===== src/rtl/state_machine_pkg.sv =====
// Shared encodings for the multicycle control FSM: states, instruction
// classes, opcode/ext fields, ALU operation codes and mux select codes.
package state_machine_pkg;

   typedef enum logic [2:0] {
      FETCH  = 3'd0,
      DECODE = 3'd1,
      EXEC   = 3'd2,
      WB     = 3'd3,
      MEM_RD = 3'd4,
      LD_WB  = 3'd5,
      MEM_WR = 3'd6
   } stateType;

   typedef enum logic [2:0] {
      CLASS_NOP     = 3'd0,
      CLASS_ALU_REG = 3'd1,
      CLASS_ALU_IMM = 3'd2,
      CLASS_SHIFT   = 3'd3,
      CLASS_LOAD    = 3'd4,
      CLASS_STORE   = 3'd5
   } instrClassType;

   // Opcode field [15:12]. Opcode 0010 is shared by the memory ops and ORI.
   localparam logic [3:0] OP_REG   = 4'b0000;
   localparam logic [3:0] OP_ANDI  = 4'b0001;
   localparam logic [3:0] OP_MEM   = 4'b0010;
   localparam logic [3:0] OP_XORI  = 4'b0011;
   localparam logic [3:0] OP_ADDI  = 4'b0101;
   localparam logic [3:0] OP_SHIFT = 4'b1000;
   localparam logic [3:0] OP_SUBI  = 4'b1001;
   localparam logic [3:0] OP_CMPI  = 4'b1011;
   localparam logic [3:0] OP_MOVI  = 4'b1101;

   // Ext field [7:4] for register ALU ops, shifts and memory ops.
   localparam logic [3:0] EXT_AND      = 4'b0001;
   localparam logic [3:0] EXT_OR       = 4'b0010;
   localparam logic [3:0] EXT_XOR      = 4'b0011;
   localparam logic [3:0] EXT_ADD      = 4'b0101;
   localparam logic [3:0] EXT_SUB      = 4'b1001;
   localparam logic [3:0] EXT_CMP      = 4'b1011;
   localparam logic [3:0] EXT_MOV      = 4'b1101;
   localparam logic [3:0] EXT_LSH      = 4'b0100;
   localparam logic [3:0] EXT_LSHI     = 4'b0000;
   localparam logic [3:0] EXT_LSHI_ALT = 4'b0001;
   localparam logic [3:0] EXT_LOAD     = 4'b0000;
   localparam logic [3:0] EXT_STORE    = 4'b0100;

   // ALU operation codes driven on aluControl.
   localparam logic [3:0] ALU_ADD = 4'b0000;
   localparam logic [3:0] ALU_SUB = 4'b0001;
   localparam logic [3:0] ALU_AND = 4'b0010;
   localparam logic [3:0] ALU_OR  = 4'b0011;
   localparam logic [3:0] ALU_XOR = 4'b0100;
   localparam logic [3:0] ALU_CMP = 4'b0101;
   localparam logic [3:0] ALU_MOV = 4'b0110;
   localparam logic [3:0] ALU_LSH = 4'b0111;

   // Two-bit enables: only 01 means "on".
   localparam logic [1:0] EN_OFF = 2'b00;
   localparam logic [1:0] EN_ON  = 2'b01;

   // Mux select codes.
   localparam logic [1:0] ADDR_PC   = 2'b00;
   localparam logic [1:0] ADDR_SRC  = 2'b01;
   localparam logic [1:0] WB_RESULT = 2'b00;
   localparam logic [1:0] WB_MEM    = 2'b01;
   localparam logic [1:0] RES_ALU   = 2'b00;
   localparam logic [1:0] RES_SHIFT = 2'b01;
   localparam logic [1:0] B_SRC     = 2'b00;
   localparam logic [1:0] B_IMM     = 2'b01;

   // Turns a condition into a two-bit enable code.
   function automatic logic [1:0] enIf(input logic cond);
      return cond ? EN_ON : EN_OFF;
   endfunction

endpackage


===== src/rtl/state_machine_decode.sv =====
// Combinational instruction decoder: classifies the instruction register and
// derives the ALU operation plus immediate, sign-extend and shift flags.
module instr_decode
   import state_machine_pkg::*;
(
   input  logic [15:0]   ir,
   output instrClassType instrClass,
   output logic [3:0]    aluOp,
   output logic          immFlag,
   output logic          signFlag,
   output logic          shiftFlag
);

   logic [3:0] opcode;
   logic [3:0] ext;
   logic       unusedRegFields;

   assign opcode          = ir[15:12];
   assign ext             = ir[7:4];
   assign unusedRegFields = ^{ir[11:8], ir[3:0]};

   // Decode opcode/ext into a class; anything unrecognised falls to NOP.
   // On opcode 0010 the memory ext codes win, every other ext is ORI.
   always_comb begin
      instrClass = CLASS_NOP;
      aluOp      = ALU_ADD;
      immFlag    = 1'b0;
      signFlag   = 1'b0;
      shiftFlag  = 1'b0;
      case (opcode)
         OP_REG: begin
            instrClass = CLASS_ALU_REG;
            case (ext)
               EXT_ADD: aluOp = ALU_ADD;
               EXT_SUB: aluOp = ALU_SUB;
               EXT_AND: aluOp = ALU_AND;
               EXT_OR:  aluOp = ALU_OR;
               EXT_XOR: aluOp = ALU_XOR;
               EXT_CMP: aluOp = ALU_CMP;
               EXT_MOV: aluOp = ALU_MOV;
               default: instrClass = CLASS_NOP;
            endcase
         end
         OP_MEM: begin
            if (ext == EXT_LOAD) begin
               instrClass = CLASS_LOAD;
            end else if (ext == EXT_STORE) begin
               instrClass = CLASS_STORE;
            end else begin
               instrClass = CLASS_ALU_IMM;
               aluOp      = ALU_OR;
               immFlag    = 1'b1;
            end
         end
         OP_ADDI: begin
            instrClass = CLASS_ALU_IMM;
            aluOp      = ALU_ADD;
            immFlag    = 1'b1;
            signFlag   = 1'b1;
         end
         OP_SUBI: begin
            instrClass = CLASS_ALU_IMM;
            aluOp      = ALU_SUB;
            immFlag    = 1'b1;
            signFlag   = 1'b1;
         end
         OP_ANDI: begin
            instrClass = CLASS_ALU_IMM;
            aluOp      = ALU_AND;
            immFlag    = 1'b1;
         end
         OP_XORI: begin
            instrClass = CLASS_ALU_IMM;
            aluOp      = ALU_XOR;
            immFlag    = 1'b1;
         end
         OP_CMPI: begin
            instrClass = CLASS_ALU_IMM;
            aluOp      = ALU_CMP;
            immFlag    = 1'b1;
            signFlag   = 1'b1;
         end
         OP_MOVI: begin
            instrClass = CLASS_ALU_IMM;
            aluOp      = ALU_MOV;
            immFlag    = 1'b1;
            signFlag   = 1'b1;
         end
         OP_SHIFT: begin
            if (ext == EXT_LSH) begin
               instrClass = CLASS_SHIFT;
               aluOp      = ALU_LSH;
               shiftFlag  = 1'b1;
            end else if (ext == EXT_LSHI || ext == EXT_LSHI_ALT) begin
               instrClass = CLASS_SHIFT;
               aluOp      = ALU_LSH;
               shiftFlag  = 1'b1;
               immFlag    = 1'b1;
               signFlag   = 1'b1;
            end
         end
         default: instrClass = CLASS_NOP;
      endcase
   end

endmodule


===== src/rtl/state_machine.sv =====
// Multicycle control FSM for the 16-bit datapath. Outputs are registered:
// each edge loads them from the Moore decode of the state and IR being
// entered, so they always equal the decode of the current state and IR.
// After reset releases, the first edge arms the FSM and opens FETCH.
module state_machine
   import state_machine_pkg::*;
(
   input  logic        clk,
   input  logic        reset,
   input  logic [15:0] instruction,
   output logic [3:0]  aluControl,
   output logic [1:0]  pcRegEn,
   output logic [1:0]  srcRegEn,
   output logic [1:0]  dstRegEn,
   output logic [1:0]  immRegEn,
   output logic [1:0]  resultRegEn,
   output logic [1:0]  signEn,
   output logic [1:0]  regFileEn,
   output logic [1:0]  pcRegMuxEn,
   output logic [1:0]  mux4En,
   output logic [1:0]  shiftALUMuxEn,
   output logic [1:0]  regImmMuxEn,
   output logic        memread,
   output logic        memwrite,
   output logic        writedata
);

   stateType      state;
   stateType      nextState;
   logic          started;
   logic [15:0]   ir;
   logic [15:0]   nextIr;
   instrClassType decClass;
   logic [3:0]    decAlu;
   logic          decImm;
   logic          decSign;
   logic          decShift;

   logic [3:0]    nAlu;
   logic [1:0]    nPc, nSrc, nDst, nImm, nRes, nSign, nRf, nPcMux, nMux4, nShMux, nRiMux;
   logic          nMemread, nMemwrite, nWritedata;

   // IR only captures the bus on the edge that leaves an armed FETCH.
   assign nextIr = (started && state == FETCH) ? instruction : ir;

   instr_decode decoder (
      .ir         (nextIr),
      .instrClass (decClass),
      .aluOp      (decAlu),
      .immFlag    (decImm),
      .signFlag   (decSign),
      .shiftFlag  (decShift)
   );

   // Sequencing between states; DECODE branches on instruction class and
   // compares skip write-back.
   always_comb begin
      nextState = FETCH;
      if (started) begin
         case (state)
            FETCH:  nextState = DECODE;
            DECODE: begin
               case (decClass)
                  CLASS_ALU_REG,
                  CLASS_ALU_IMM,
                  CLASS_SHIFT:  nextState = EXEC;
                  CLASS_LOAD:   nextState = MEM_RD;
                  CLASS_STORE:  nextState = MEM_WR;
                  default:      nextState = FETCH;
               endcase
            end
            EXEC:   nextState = (decAlu == ALU_CMP) ? FETCH : WB;
            WB:     nextState = FETCH;
            MEM_RD: nextState = LD_WB;
            LD_WB:  nextState = FETCH;
            MEM_WR: nextState = FETCH;
            default: nextState = FETCH;
         endcase
      end
   end

   // Moore output decode of the state being entered; anything not named
   // for that state stays zero.
   always_comb begin
      nAlu       = ALU_ADD;
      nPc        = EN_OFF;
      nSrc       = EN_OFF;
      nDst       = EN_OFF;
      nImm       = EN_OFF;
      nRes       = EN_OFF;
      nSign      = EN_OFF;
      nRf        = EN_OFF;
      nPcMux     = ADDR_PC;
      nMux4      = WB_RESULT;
      nShMux     = RES_ALU;
      nRiMux     = B_SRC;
      nMemread   = 1'b0;
      nMemwrite  = 1'b0;
      nWritedata = 1'b0;
      case (nextState)
         FETCH: begin
            nMemread = 1'b1;
            nPcMux   = ADDR_PC;
            nPc      = EN_ON;
         end
         DECODE: begin
            nSrc  = EN_ON;
            nDst  = EN_ON;
            nImm  = EN_ON;
            nSign = enIf(decSign);
         end
         EXEC: begin
            nAlu   = decAlu;
            nRiMux = decImm ? B_IMM : B_SRC;
            nShMux = decShift ? RES_SHIFT : RES_ALU;
            nRes   = enIf(decAlu != ALU_CMP);
         end
         WB: begin
            nRf   = EN_ON;
            nMux4 = WB_RESULT;
         end
         MEM_RD: begin
            nMemread = 1'b1;
            nPcMux   = ADDR_SRC;
         end
         LD_WB: begin
            nRf   = EN_ON;
            nMux4 = WB_MEM;
         end
         MEM_WR: begin
            nMemwrite  = 1'b1;
            nWritedata = 1'b1;
            nPcMux     = ADDR_SRC;
         end
         default: begin
            nMemread = 1'b0;
         end
      endcase
   end

   // State, IR and registered outputs; reset aborts everything at once.
   always_ff @(posedge clk or posedge reset) begin
      if (reset) begin
         state         <= FETCH;
         started       <= 1'b0;
         ir            <= '0;
         aluControl    <= '0;
         pcRegEn       <= '0;
         srcRegEn      <= '0;
         dstRegEn      <= '0;
         immRegEn      <= '0;
         resultRegEn   <= '0;
         signEn        <= '0;
         regFileEn     <= '0;
         pcRegMuxEn    <= '0;
         mux4En        <= '0;
         shiftALUMuxEn <= '0;
         regImmMuxEn   <= '0;
         memread       <= 1'b0;
         memwrite      <= 1'b0;
         writedata     <= 1'b0;
      end else begin
         state         <= nextState;
         started       <= 1'b1;
         ir            <= nextIr;
         aluControl    <= nAlu;
         pcRegEn       <= nPc;
         srcRegEn      <= nSrc;
         dstRegEn      <= nDst;
         immRegEn      <= nImm;
         resultRegEn   <= nRes;
         signEn        <= nSign;
         regFileEn     <= nRf;
         pcRegMuxEn    <= nPcMux;
         mux4En        <= nMux4;
         shiftALUMuxEn <= nShMux;
         regImmMuxEn   <= nRiMux;
         memread       <= nMemread;
         memwrite      <= nMemwrite;
         writedata     <= nWritedata;
      end
   end

endmodule


===== config.mk =====
export PLATFORM = asap7
export DESIGN_NAME = state_machine
export DESIGN_NICKNAME = d
export VERILOG_FILES = /design/src/rtl/state_machine_pkg.sv /design/src/rtl/state_machine_decode.sv /design/src/rtl/state_machine.sv
export SDC_FILE = /design/constraint.sdc
export NUM_CORES = 1
export LEC_CHECK = 0
export ABC_CLOCK_PERIOD_IN_PS = 450
export CAP_MARGIN = 10
export CORE_MARGIN = 2
export CORE_UTILIZATION = 58
export CORNER = TC
export CTS_BUF_LIST = BUFx2_ASAP7_75t_R
export DETAILED_ROUTE_END_ITERATION = 12
export DONT_BUFFER_PORTS = 1
export MAX_ROUTING_LAYER = M5
export PLACE_DENSITY_LB_ADDON = 0.05
export SLEW_MARGIN = 25
export SYNTH_ARGS = -nofsm -noshare
export SYNTH_HDL_FRONTEND = slang
export SYNTH_HIERARCHICAL = 1
export SYNTH_MINIMUM_KEEP_SIZE = 0
export SYNTH_SLANG_ARGS = --single-unit

===== constraint.sdc =====
# times in ps, capacitances in fF
create_clock -name clk -period 450 [get_ports clk]
set_clock_uncertainty 20 [all_clocks]
set_input_delay 90 -clock clk [delete_from_list [all_inputs] [get_ports clk]]
set_output_delay 90 -clock clk [all_outputs]
set_load 0.5 [all_outputs]

Word-level counts from Yosys, hierarchy flattened
Cells that the tools add are included.
{"block": "classes", "mux": 41, "reduce_logical": 13, "eq_ne": 32}
{"operator": "4-bit case mux with 8 select lines", "count": 1}
{"operator": "4-bit equality test, second input constant", "count": 7}
{"operator": "3-bit case mux with 4 select lines", "count": 2}
{"operator": "1-bit 2-to-1 mux", "count": 22}
{"operator": "3-bit equality test, second input constant", "count": 6}
{"operator": "3-bit case mux with 6 select lines", "count": 1}
{"operator": "4-bit by 2-bit equality test with 1-bit output, second input constant", "count": 4}
{"operator": "4-bit by 3-bit equality test with 1-bit output, second input constant", "count": 4}
{"operator": "16-bit 2-to-1 mux", "count": 1}
{"operator": "3-bit by 2-bit equality test with 1-bit output, second input constant", "count": 5}
{"operator": "3-bit 2-to-1 mux", "count": 5}
{"operator": "4-bit 2-to-1 mux", "count": 3}
{"operator": "3-bit by 1-bit equality test with 1-bit output, second input constant", "count": 3}
{"operator": "3-bit case mux with 3 select lines", "count": 1}
{"operator": "4-bit by 1-bit equality test with 1-bit output, second input constant", "count": 2}
{"operator": "4-bit zero test", "count": 2}
{"operator": "7-bit OR reduction", "count": 1}
{"operator": "3-bit zero test", "count": 2}
{"operator": "2-bit 2-to-1 mux", "count": 3}
{"operator": "2-bit OR reduction", "count": 3}
{"operator": "6-bit OR reduction", "count": 1}
{"operator": "4-bit by 3-bit inequality test with 1-bit output, second input constant", "count": 1}
{"operator": "4-bit OR reduction", "count": 1}
{"operator": "1-bit case mux with 3 select lines", "count": 1}
{"operator": "4 further kinds", "count": 4}
{"block": "word_totals", "reg_bits": 44, "inputBits": 18, "word_cells": 102, "output_inout_bits": 29}

Longest topological paths before layout
Gate-level depths: netlist of run 1.
{"block": "logic_depth", "ltp_word": 16, "mapped_depth": 16, "depth_no_buf": 12}

Cells and area by module
The synthesis of run 1 kept the hierarchy.
{"module": "state_machine", "cells_per_inst": 141, "area_per_inst_um2": 21.680, "instances": 1, "seq_area_each_um2": 13.268}
{"module": "instr_decode", "cells_per_inst": 50, "area_per_inst_um2": 4.826, "instances": 1, "seq_area_each_um2": 0.000}

Worst setup path after synthesis of run 1
Ideal clock, no wire load.
{"block": "synth_timing", "path_kind": "reg2reg", "from": "reg started", "to": "reg pcRegEn[0]", "t_arrival_ps": 467.8, "n_path_buf": 4, "path_stages_with_launch": 17, "synth_period_minus_slack_ps": 496.3, "path_slack_ps": -46.3, "required_ps": 421.5, "setup_time_ps": 8.5, "cell_sequence": "DFFASRHQNx1 INVx1 AND4x1 BUFx3 BUFx6f NOR2x1 AO21x1 BUFx6f NOR2x2 AND3x1 AND4x1 BUFx6f OR4x2 INVx1 AND4x2 OR5x2 OA211x2"}
{"block": "synth_between", "elab_cells_between_ends": 48, "classes_between": "22 x eq/ne; 18 x mux; 8 x reduce/logical"}
{"item": "from (decl)", "line": "state_machine.sv:30", "text": "logic started;"}
{"item": "from (signal assigned)", "line": "state_machine.sv:145", "text": "started <= 1'b0;"}
{"item": "from (signal assigned)", "line": "state_machine.sv:164", "text": "started <= 1'b1;"}
{"item": "1-bit logical AND *", "line": "state_machine.sv:44", "text": "assign nextIr = (started && state == FETCH) ? instruction : ir;"}
{"item": "16-bit 2-to-1 mux *", "line": "state_machine.sv:44"}
{"item": "via nextIr[12]", "line": "state_machine.sv:32", "text": "logic [15:0] nextIr;"}
{"item": "4-bit equality test, or another cell as far along", "line": "state_machine_decode.sv:30", "text": "case (opcode)"}
{"item": "4-bit case mux with 8 select lines *", "line": "state_machine_decode.sv:30"}
{"item": "via decAlu[1]", "line": "state_machine.sv:34", "text": "logic [3:0] decAlu;"}
{"item": "4-bit by 3-bit equality test with 1-bit output *", "line": "state_machine.sv:72", "text": "EXEC: nextState = (decAlu == ALU_CMP) ? FETCH : WB;"}
{"item": "2-bit 2-to-1 mux *", "line": "state_machine.sv:72"}
{"item": "3-bit case mux with 4 select lines *", "line": "state_machine.sv:60", "text": "case (state)"}
{"item": "3-bit 2-to-1 mux *", "line": "state_machine.sv:59", "text": "if (started) begin"}
{"item": "3-bit zero test *", "line": "state_machine.sv:100", "text": "case (nextState)"}
{"item": "1-bit 2-to-1 mux *", "line": "state_machine.sv:100"}
{"item": "via nPc[0]", "line": "state_machine.sv:40", "text": "logic [1:0] nPc, nSrc, nDst, nImm, nRes, nSign, nRf, nPcMux, nMux4, nShMux, nRiMux;"}
{"item": "to (signal assigned)", "line": "state_machine.sv:167", "text": "pcRegEn <= nPc;"}
{"item": "to (decl)", "line": "state_machine.sv:12", "text": "output logic [1:0] pcRegEn,"}
Mark *: on every way through the listed nets, which the timed path passes. The rest lies on a longest branch.
A chain may end at the register's enable or synchronous reset.

Worst setup path in the final report of run 1
{"block": "layout_timing", "from": "reg started", "to": "reg memread"}
{"block": "layout_between", "elab_cells_between_ends": 50, "classes_between": "23 x eq/ne; 18 x mux; 9 x reduce/logical"}
{"item": "1-bit logical AND *", "line": "state_machine.sv:44"}
{"item": "16-bit 2-to-1 mux *", "line": "state_machine.sv:44"}
{"item": "via nextIr[7]", "line": "state_machine.sv:32"}
{"item": "4-bit by 1-bit equality test with 1-bit output / 4-bit zero test (equally long branches)", "line": "state_machine_decode.sv:33, state_machine_decode.sv:94, state_machine_decode.sv:45"}
{"item": "1-bit logical OR", "line": "state_machine_decode.sv:94", "text": "end else if (ext == EXT_LSHI || ext == EXT_LSHI_ALT) begin"}
{"item": "3-bit 2-to-1 mux", "line": "state_machine_decode.sv:94"}
{"item": "4-bit 2-to-1 mux", "line": "state_machine_decode.sv:90", "text": "if (ext == EXT_LSH) begin"}
{"item": "4-bit case mux with 8 select lines *", "line": "state_machine_decode.sv:30"}
{"item": "via decAlu[1]", "line": "state_machine.sv:34"}
{"item": "4-bit by 3-bit equality test with 1-bit output *", "line": "state_machine.sv:72"}
{"item": "2-bit 2-to-1 mux *", "line": "state_machine.sv:72"}
{"item": "3-bit case mux with 4 select lines *", "line": "state_machine.sv:60"}
{"item": "3-bit 2-to-1 mux *", "line": "state_machine.sv:59"}
{"item": "3-bit equality test / 3-bit zero test (equally long branches)", "line": "state_machine.sv:100"}
{"item": "2-bit OR reduction (no line) *"}
{"item": "1-bit 2-to-1 mux *", "line": "state_machine.sv:100"}
{"item": "via nMemread", "line": "state_machine.sv:41", "text": "logic nMemread, nMemwrite, nWritedata;"}
{"item": "to (signal assigned)", "line": "state_machine.sv:178", "text": "memread <= nMemread;"}
{"item": "to (decl)", "line": "state_machine.sv:23", "text": "output logic memread,"}
Marked as above.

==> results.yml, run 1 <==
worst_setup_path:
  r2r_setup_slack_ps: -17
  crit_chain: "INVx1 -> AND4x1 -> BUFx6f -> NOR2x2 -> AO21x2 -> XNOR2x1 -> AO31x2 -> OA211x2 -> OR4x2 -> INVx2 -> AND4x2 -> OR5x2 -> AND3x2"
  max_stage_delay_ps: 71
  r2r_cells: 13
  crit_arrival_ps: 487
  slowest_stage: "DFFASRHQNx1"
  worstSetupStartpointType: "flop"
  worstPathRequired_ps: 470
  critical_path_class: "reg -> reg"
  critPathCaptureType: "flop"
  path_max_fanout: 8
flow_run:
  cap_violations: 0
placement:
  io_buffers: 0
  hpwl_um: 333
  gp_congestion: 0.560
clocking:
  clk_latency_ps: 50
  clk_pin_slew_ps: 43
  clkSinkCount: 27
  cts_max_level: 1
  cts_made_buffers: 3
  cts_root_buffer: "BUFx2"
  clock_path_buffers: 2
  tritoncts: "built"
drt:
  drt_iter0_drc: 63
  first_pass_iters: 4
  ant_nets: 0
  totalWireLength_um: 400
  vias_per_cell: 5.68
  vias: 1460
  drc_errors: 0
  wl_per_cell_um: 1.56
die:
  fp.dieW_um: 10.2
  io_pins: 47
  rows: 22
  die_area_um2: 103
  start_util: 0.609
  core_um2: 36.2
  die_h_um: 10.2
power_and_ir_drop:
  p_leak_nw: 17.9
  irDropWorstVdd_mv: 4.21
  p_per_area_nw_per_um2: 14000
layout:
  n_fill_cell: 207
  final_core_util: 0.722
  layout_common_cells: "INVx1, TIEHIx1, DFFASRHQNx1"
  nets: 232
  syn_to_final_growth_pct: 18.6
  drive_above_1_share: 0.329
  diodes: 0
sta:
  period_minus_slack_ps: 467
  whs_ps: 11.0
  rsz0062_at_grt: "true"
  relSlewSlack: 0.754
  setup_violations: 6
  post-route-period-util: 1.04
  clock.fmax_ghz: 2.14
  finalHoldViolations: 0
  fin_ws_ps: -17.3
  worst_slew_pin_slew_ps: 78.6
  maxSlewViolCount: 0
run_status:
  outcome: "finished with violations"
  violations: "negative setup slack"
min_path:
  hp-class: "in -> async"
global_route:
  grt_start_max_net_pins: 28
  overflow: 0
  grt_usage: 0.0640
  grt_pass1_vias: 1442
  grt_pass1_wl_um: 642
logic_synthesis:
  synth_cells: 167
  ys_warn_count: 33
  synth_area_um2: 22.1
  postSynthAreaPerCell_um2: 0.132
==> registers in the layout, summed over array words and instances (netlist names) <==
| signal | cells |
|---|---|
| ir | 8 |
| signEn | 1 |
| immRegEn | 1 |
| mux4En | 1 |
| resultRegEn | 1 |
| state | 3 |
| shiftALUMuxEn | 1 |
| regImmMuxEn | 1 |
| writedata | 1 |
| pcRegEn | 1 |
| memread | 1 |
| started | 1 |
| aluControl | 4 |
| regFileEn | 1 |
| pcRegMuxEn | 1 |
==> final timing paths <==
path                                     from                 endpoint
setup / recovery            started$_DFF_PP0_        memread$_DFF_PP0_
hold / removal                          reset      signEn[0]$_DFF_PP0_
setup reg to reg            started$_DFF_PP0_        memread$_DFF_PP0_
hold reg to reg            state[1]$_DFF_PP0_       state[2]$_DFF_PP0_
max in group asynchronous               reset  aluControl[2]$_DFF_PP0_
min in group clk              instruction[15]         ir[15]$_DFF_PP0_
==> worst max-delay path: cells and delay by family (launching register included) <==
family	cells	cell delay, ps
buf+inv	3	53
flops	1	71
compound gates	3	87
xor+xnor	1	26
simple gates	6	196
==> final cells by class <==
| cell class | instances | area (um2) | area share |
|---|---|---|---|
| clock buffers | 4 | 0.292 | 0.0111 |
| inverters | 31 | 1.46 | 0.0557 |
| multi-input cells | 84 | 8.57 | 0.327 |
| flip-flops and latches | 27 | 10.2 | 0.391 |
| well taps | 44 | 1.28 | 0.0490 |
| tie cells | 40 | 1.75 | 0.0668 |
| repair buffers | 27 | 2.60 | 0.0991 |
==> metrics by stage <==
| stage | TNS [ps] | setup WS (ps) | std cells | instance area, um2 | power [mW] |
|---|---|---|---|---|---|
| final | -43.4 | -17.3 | 257 | 26.2 | 0.366 |
| after global routing | -127 | -26.4 | 257 | 26.2 | 0.381 |
| after CTS | -61.4 | -17.9 | 254 | 25.7 | 0.362 |
| after detailed placement | -48.6 | -15.7 | 246 | 25.0 | 0.326 |
| after global placement | -26.2 | -9.38 | 246 | 25.0 | 0.322 |
| after floorplan | -80.9 | -23.0 | 204 | 23.8 | 0.289 |
==> what timing repair did <==
action,4_1_cts,5_1_grt
cloned,1,0
hold buffers,0,0
endpoints found under the hold margin,0,0
endpoints found under the setup margin,6,13
setup buffers,3,1
gates resized for setup,6,4
pin swaps,12,4
==> power breakdown <==
part	leakage, nW	internal (mW)	switching [mW]	total (mW)
clock network	0.273	0.00912	0.0197	0.0288
registers	4.25	0.0868	0.00977	0.0966
logic	13.4	0.121	0.120	0.240
total	17.9	0.217	0.149	0.366
==> layer usage <==
layer / routed length, um / vias to the layer above / global-route usage
M1: - / 567 / -
M2: 121 / 772 / 0.0910
M3: 209 / 94 / 0.106
M4: 36 / 27 / 0.0152
M5: 32 / 0 / 0.0268
M6: 0 / 0 / -
M7: 0 / - / -
No activity file was read; power rests on OpenSTA's default activity.
==> run 2, diff against run 1 <==
- ABC_AREA: not set -> 1
- CORE_UTILIZATION: 58 -> 59
- GPL_TIMING_DRIVEN: not set -> 1
- PLACE_DENSITY: not set -> 0.88
- PLACE_DENSITY_LB_ADDON: 0.05 -> not set
==> run 2 against run 1 <==
Register-to-register slack gained 34 ps. The flow now finishes without violations. Clock power rose by 8.0%. Flip-flop and latch count unchanged.
==> results.yml, run 2 <==
run_status:
  outcome: "finished, final reports clean"
sta:
  finalHoldViolations: 0
  worst_slew_pin_slew_ps: 216
  period_minus_slack_ps: 434
  setup-tns-final_ps: 0
  relSlewSlack: 0.325
  whs_ps: 18.8
  rsz0062_at_grt: "false"
  post-route-period-util: 0.964
  fin_ws_ps: 16.3
  setup_violations: 0
  clock.fmax_ghz: 2.31
  maxSlewViolCount: 0
layout:
  syn_to_final_growth_pct: 10.6
  layout_commonest_cell: "INVx1"
  drive_above_1_share: 0.157
  final_core_util: 0.688
  top_register: "ir"
  layout_common_cells: "INVx1, NAND2x1, TIEHIx1"
  top_regs: "ir: 8 flops, aluControl: 4 flops, state: 3 flops"
  nets: 248
  finalInstanceArea_um2: 27.5
  diodes: 0
  largest_register_ffs: 8
  n_fill_cell: 217
  final_cells: 275
power_and_ir_drop:
  power_mw: 0.361
  irDropWorstVdd_mv: 3.76
  p_leak_nw: 16.7
  p_per_area_nw_per_um2: 13100
placement:
  dp.cells: 270
  postPlaceCellArea_um2: 27.0
  hpwl_um: 330
  io_buffers: 0
  pre_cts_ws_ps: 14.2
  gp_congestion: 0.590
clocking:
  clk_pin_slew_ps: 50
  cts_max_level: 1
  cts_root_buffer: "BUFx2"
  clk_latency_ps: 54
  cts_made_buffers: 3
  clkSinkCount: 27
  clock_path_buffers: 2
  cts_hold_buffers: 0
  tritoncts: "built"
worst_setup_path:
  critical_path_class: "reg -> reg"
  crit_arrival_ps: 448
  slowest_stage: "DFFASRHQNx1"
  worstSetupStartpointType: "flop"
  crit_buf_inv: 5
  max_stage_delay_ps: 71
  worstPathRequired_ps: 464
  critPathCaptureType: "flop"
  crit_family: "simple AND/OR/NAND/NOR gates"
  r2r_setup_slack_ps: 16
  crit_path_frequent_cell: "NOR2x1"
  crit_chain: "INVx1 -> AND4x2 -> BUFx3 -> NAND2x1 -> OAI21x1 -> NOR2x1 -> NAND2x2 -> NOR2x2 -> INVx4 -> NAND2x2 -> INVx1 -> NOR2x1 -> NOR2x1 -> NOR2x2 -> BUFx3 -> NOR3x1"
  path_max_fanout: 8
drt:
  top_layer: "M5"
  ant_nets: 0
  vias_per_cell: 5.15
  vias: 1416
  totalWireLength_um: 367
  wl_m4_um: 31
  drc_errors: 0
  wl_per_cell_um: 1.33
  first_pass_iters: 4
  drt_iter0_drc: 32
  wl_m3_um: 192
  wl_m2_um: 126
die:
  io_pins: 47
  start_util: 0.622
  die_area_um2: 110
  die_h_um: 10.5
  core_um2: 39.9
  fp.dieW_um: 10.5
  rows: 23
logic_synthesis:
  synth_cells: 198
  synth_area_um2: 24.8
  postSynthAreaPerCell_um2: 0.125
  ys_warn_count: 33
global_route:
  grt_pass1_wl_um: 607
  grt_start_max_net_pins: 28
  overflow: 0
  grt_usage: 0.0551
  grt_pass1_vias: 1364
flow_run:
  cap_violations: 0
min_path:
  hp-class: "in -> reg"
-- run 2: final timing paths --
check / from / to / depth (start not counted)
max: started$_DFF_PP0_ / pcRegEn[0]$_DFF_PP0_ / 16
min: instruction[15] / ir[15]$_DFF_PP0_ / 2
max reg2reg: started$_DFF_PP0_ / pcRegEn[0]$_DFF_PP0_ / 16
min reg2reg: ir[15]$_DFF_PP0_ / ir[15]$_DFF_PP0_ / 1
max in group asynchronous: reset / aluControl[2]$_DFF_PP0_ / 1
min in group asynchronous: reset / ir[13]$_DFF_PP0_ / 1
-- run 2: what timing repair did --
| item | 4_1_cts | 5_1_grt |
|---|---|---|
| hold endpoints to repair | 0 | 0 |
| setup buffers | 0 | 1 |
| setup endpoints to repair | 0 | 7 |
| resized for setup | 0 | 0 |
-- run 2: layer usage --
metal | global-route usage | vias to the layer above
M1 | - | 589
M2 | 0.0799 | 728
M3 | 0.0926 | 74
M4 | 0.0146 | 25
M5 | 0.0176 | 0
M6 | - | 0
M7 | - | -
-- run 2: where the power goes --
| part | switching, mW | internal (mW) | leakage (nW) |
|---|---|---|---|
| clock | 0.0225 | 0.00861 | 0.358 |
| sequential | 0.00890 | 0.0863 | 4.25 |
| combinational | 0.155 | 0.0788 | 12.1 |
| total | 0.187 | 0.174 | 16.7 |
-- run 2: final cells by class --
| cell class | instances | area (um2) | share of cell area |
|---|---|---|---|
| clock buffer | 3 | 0.219 | 0.00797 |
| clock inverter | 1 | 0.117 | 0.00425 |
| inverter | 41 | 1.87 | 0.0680 |
| multi-input combinational | 107 | 11.0 | 0.400 |
| sequential | 27 | 10.2 | 0.373 |
| tap | 46 | 1.34 | 0.0489 |
| tie | 40 | 1.75 | 0.0637 |
| timing repair buffer | 10 | 0.933 | 0.0340 |
==> run 3, diff against run 2 <==
- CORE_UTILIZATION: 59 -> 57
- CTS_BUF_LIST: BUFx2_ASAP7_75t_R -> not set
- PLACE_DENSITY: 0.88 -> 0.86
- SYNTH_HIERARCHICAL: 1 -> not set
- SYNTH_MINIMUM_KEEP_SIZE: 0 -> not set
==> run 3 against run 2 <==
Non-clock buffer count is 10 higher. Register-to-register slack worse by 2 ps. Global-route usage is 0.45 points higher. First-iteration DRC count is 9.4% lower. Final area is 6.0% higher. Sequential power is 7.1% lower. Wire length is 20% higher. Total power is 15% lower. Utilization is 1.2 points lower. Via count is 14% higher. Critical path type unchanged. Critical endpoint is now writedata$_DFF_PP0_. Largest power group unchanged.
==> results.yml, run 3 <==
run_status:
  outcome: "finished, final reports clean"
sta:
  period_minus_slack_ps: 436
  maxSlewViolCount: 0
  post-route-period-util: 0.969
  worst_slew_pin_slew_ps: 216
  relSlewSlack: 0.325
  setup_violations: 0
  finalHoldViolations: 0
  setup-tns-final_ps: 0
  clock.fmax_ghz: 2.29
worst_setup_path:
  slowest_stage: "DFFASRHQNx1"
  critical_path_class: "reg -> reg"
  critPathCaptureType: "flop"
  crit_chain: "INVx2 -> NOR2x2 -> NAND2x2 -> BUFx3 -> OAI21x1 -> NAND2x1 -> NOR2x1 -> OAI21x1 -> NAND3x1 -> NAND2x2 -> OAI21x1 -> AOI21x1 -> INVx2 -> NOR2x1"
  r2r_setup_slack_ps: 14
  worstSetupStartpointType: "flop"
  worstPathRequired_ps: 465
  crit_path_frequent_cell: "OAI21x1"
  max_stage_delay_ps: 78
  path_max_fanout: 10
  crit_arrival_ps: 451
drt:
  ant_nets: 0
  totalWireLength_um: 441
  vias: 1611
  drt_iter0_drc: 29
  vias_per_cell: 5.59
  first_pass_iters: 4
  drc_errors: 0
  wl_per_cell_um: 1.53
logic_synthesis:
  ys_warn_count: 1
  ys_async_sr_fraction: 1.00
  synth.most_common_cell: "INVx1"
  ys_types: 23
  yosys.area.top_type: "DFFASRHQNx1"
  yosysTopAreaCellShare: 0.384
  synth_area_um2: 25.7
  ys_seq_area_frac: 0.384
  ys.flop_type: "DFFASRHQNx1"
  synth_seq_cells: 26
  synth_cells: 200
  yosys-top-cells-area: "DFFASRHQNx1, OAI21x1, INVx1"
  postSynthAreaPerCell_um2: 0.128
  yosys-top-cells-count: "INVx1, OAI21x1, DFFASRHQNx1"
power_and_ir_drop:
  power_mw: 0.306
  p_per_area_nw_per_um2: 10500
  irDropWorstVdd_mv: 2.19
  p_leak_nw: 17.2
global_route:
  grt_usage: 0.0596
  grt_pass1_wl_um: 675
  grt_pass1_vias: 1448
  overflow: 0
  grt_start_max_net_pins: 27
placement:
  hpwl_um: 348
  io_buffers: 0
  postPlaceCellArea_um2: 27.2
  dp.cells: 267
  gp_congestion: 0.567
layout:
  n_fill_cell: 236
  top_regs: "ir: 8 flops, aluControl: 3 flops, state: 3 flops"
  nets: 259
  top_register: "ir"
  finalInstanceArea_um2: 29.1
  syn_to_final_growth_pct: 13.4
  largest_register_ffs: 8
  layout_common_cells: "INVx1, OAI21x1, TIEHIx1"
  diodes: 0
  drive_above_1_share: 0.150
  final_cells: 288
  layout_commonest_cell: "INVx1"
clocking:
  cts_max_level: 1
  clock_path_buffers: 2
  clk_latency_ps: 52
  cts_made_buffers: 3
  tritoncts: "built"
  cts_hold_buffers: 0
  cts_root_buffer: "BUFx2"
  clkSinkCount: 26
  clk_pin_slew_ps: 45
min_path:
  hp-class: "in -> reg"
die:
  io_pins: 47
  die_area_um2: 115
  die_h_um: 10.7
  fp.dieW_um: 10.7
  core_um2: 43.0
  rows: 24
  start_util: 0.596
flow_run:
  cap_violations: 0
==> run 3: logic make-up (layout without fill, tap and decap cells) <==
logic type / Yosys count / count (layout) / synth area share
AOI/OAI and AO/OA: 47 / 47 / 0.212
buffers and inverters: 63 / 66 / 0.141
DFF: 26 / 26 / 0.384
other: 2 / 39 / 0.00341
and+or+nand+nor: 62 / 62 / 0.260
==> run 3: through the flow <==
stage | hold slack [ps] | setup slack [ps] | utilization
2_1_floorplan | 52.0 | 38.9 | -
3_3_place_gp | 54.5 | 10.6 | 0.632
3_5_place_dp | 57.6 | 0.534 | 0.632
4_1_cts | 15.7 | 2.55 | 0.641
5_1_grt | 13.3 | -1.48 | 0.676
6_report | 16.2 | 13.9 | 0.676
==> run 3: cell type report <==
type	instances	area [um2]	area share
multi-input cells	109	12.2	0.418
tie cells	39	1.71	0.0586
flip-flops and latches	26	9.86	0.339
clock buffers	3	0.219	0.00752
inverters	42	1.88	0.0646
repair buffers	20	1.81	0.0621
clock inverters	1	0.0729	0.00251
well taps	48	1.40	0.0481
==> run 3: worst paths after layout <==
| kind | start | to | cells after the start |
|---|---|---|---|
| min | instruction[15] | ir[15]$_DFF_PP0_ | 2 |
| min reg2reg | ir[15]$_DFF_PP0_ | ir[15]$_DFF_PP0_ | 3 |
| max reg2reg | state[2]$_DFF_PP0_ | writedata$_DFF_PP0_ | 14 |
| min in group asynchronous | reset | ir[15]$_DFF_PP0_ | 1 |
| max | state[2]$_DFF_PP0_ | writedata$_DFF_PP0_ | 14 |
| max in group asynchronous | reset | pcRegEn[0]$_DFF_PP0_ | 1 |
==> run 3: routing by layer <==
metal,track usage,routed length [um],vias to the layer above
M2,0.0948,154,848
M5,0.0240,29,0
M7,-,0,-
M4,0.0143,43,25
M1,-,-,644
M3,0.0903,213,94
M6,-,0,0
==> run 3: timing repair <==
| item | 4_1_cts | 5_1_grt |
|---|---|---|
| endpoints found under the hold margin | 0 | 0 |
| gates cloned | 0 | 0 |
| setup buffers | 1 | 16 |
| endpoints found under the setup margin | 3 | 5 |
| gates resized for setup | 0 | 1 |
| pin swaps | 0 | 3 |
==> run 3: report_power, final <==
part           total (mW)  internal [mW]  switching (mW)
logic               0.189         0.0637           0.125
clock network      0.0286        0.00792          0.0207
registers          0.0884         0.0780          0.0104
total               0.306          0.150           0.156
==> run 3: critical path, delay by kind of cell (launching register included) <==
kind                   cells  cell delay [ps]
and+or+nand+nor            7              143
AOI/OAI and AO/OA          4              108
DFF                        1               78
buffers and inverters      3               63
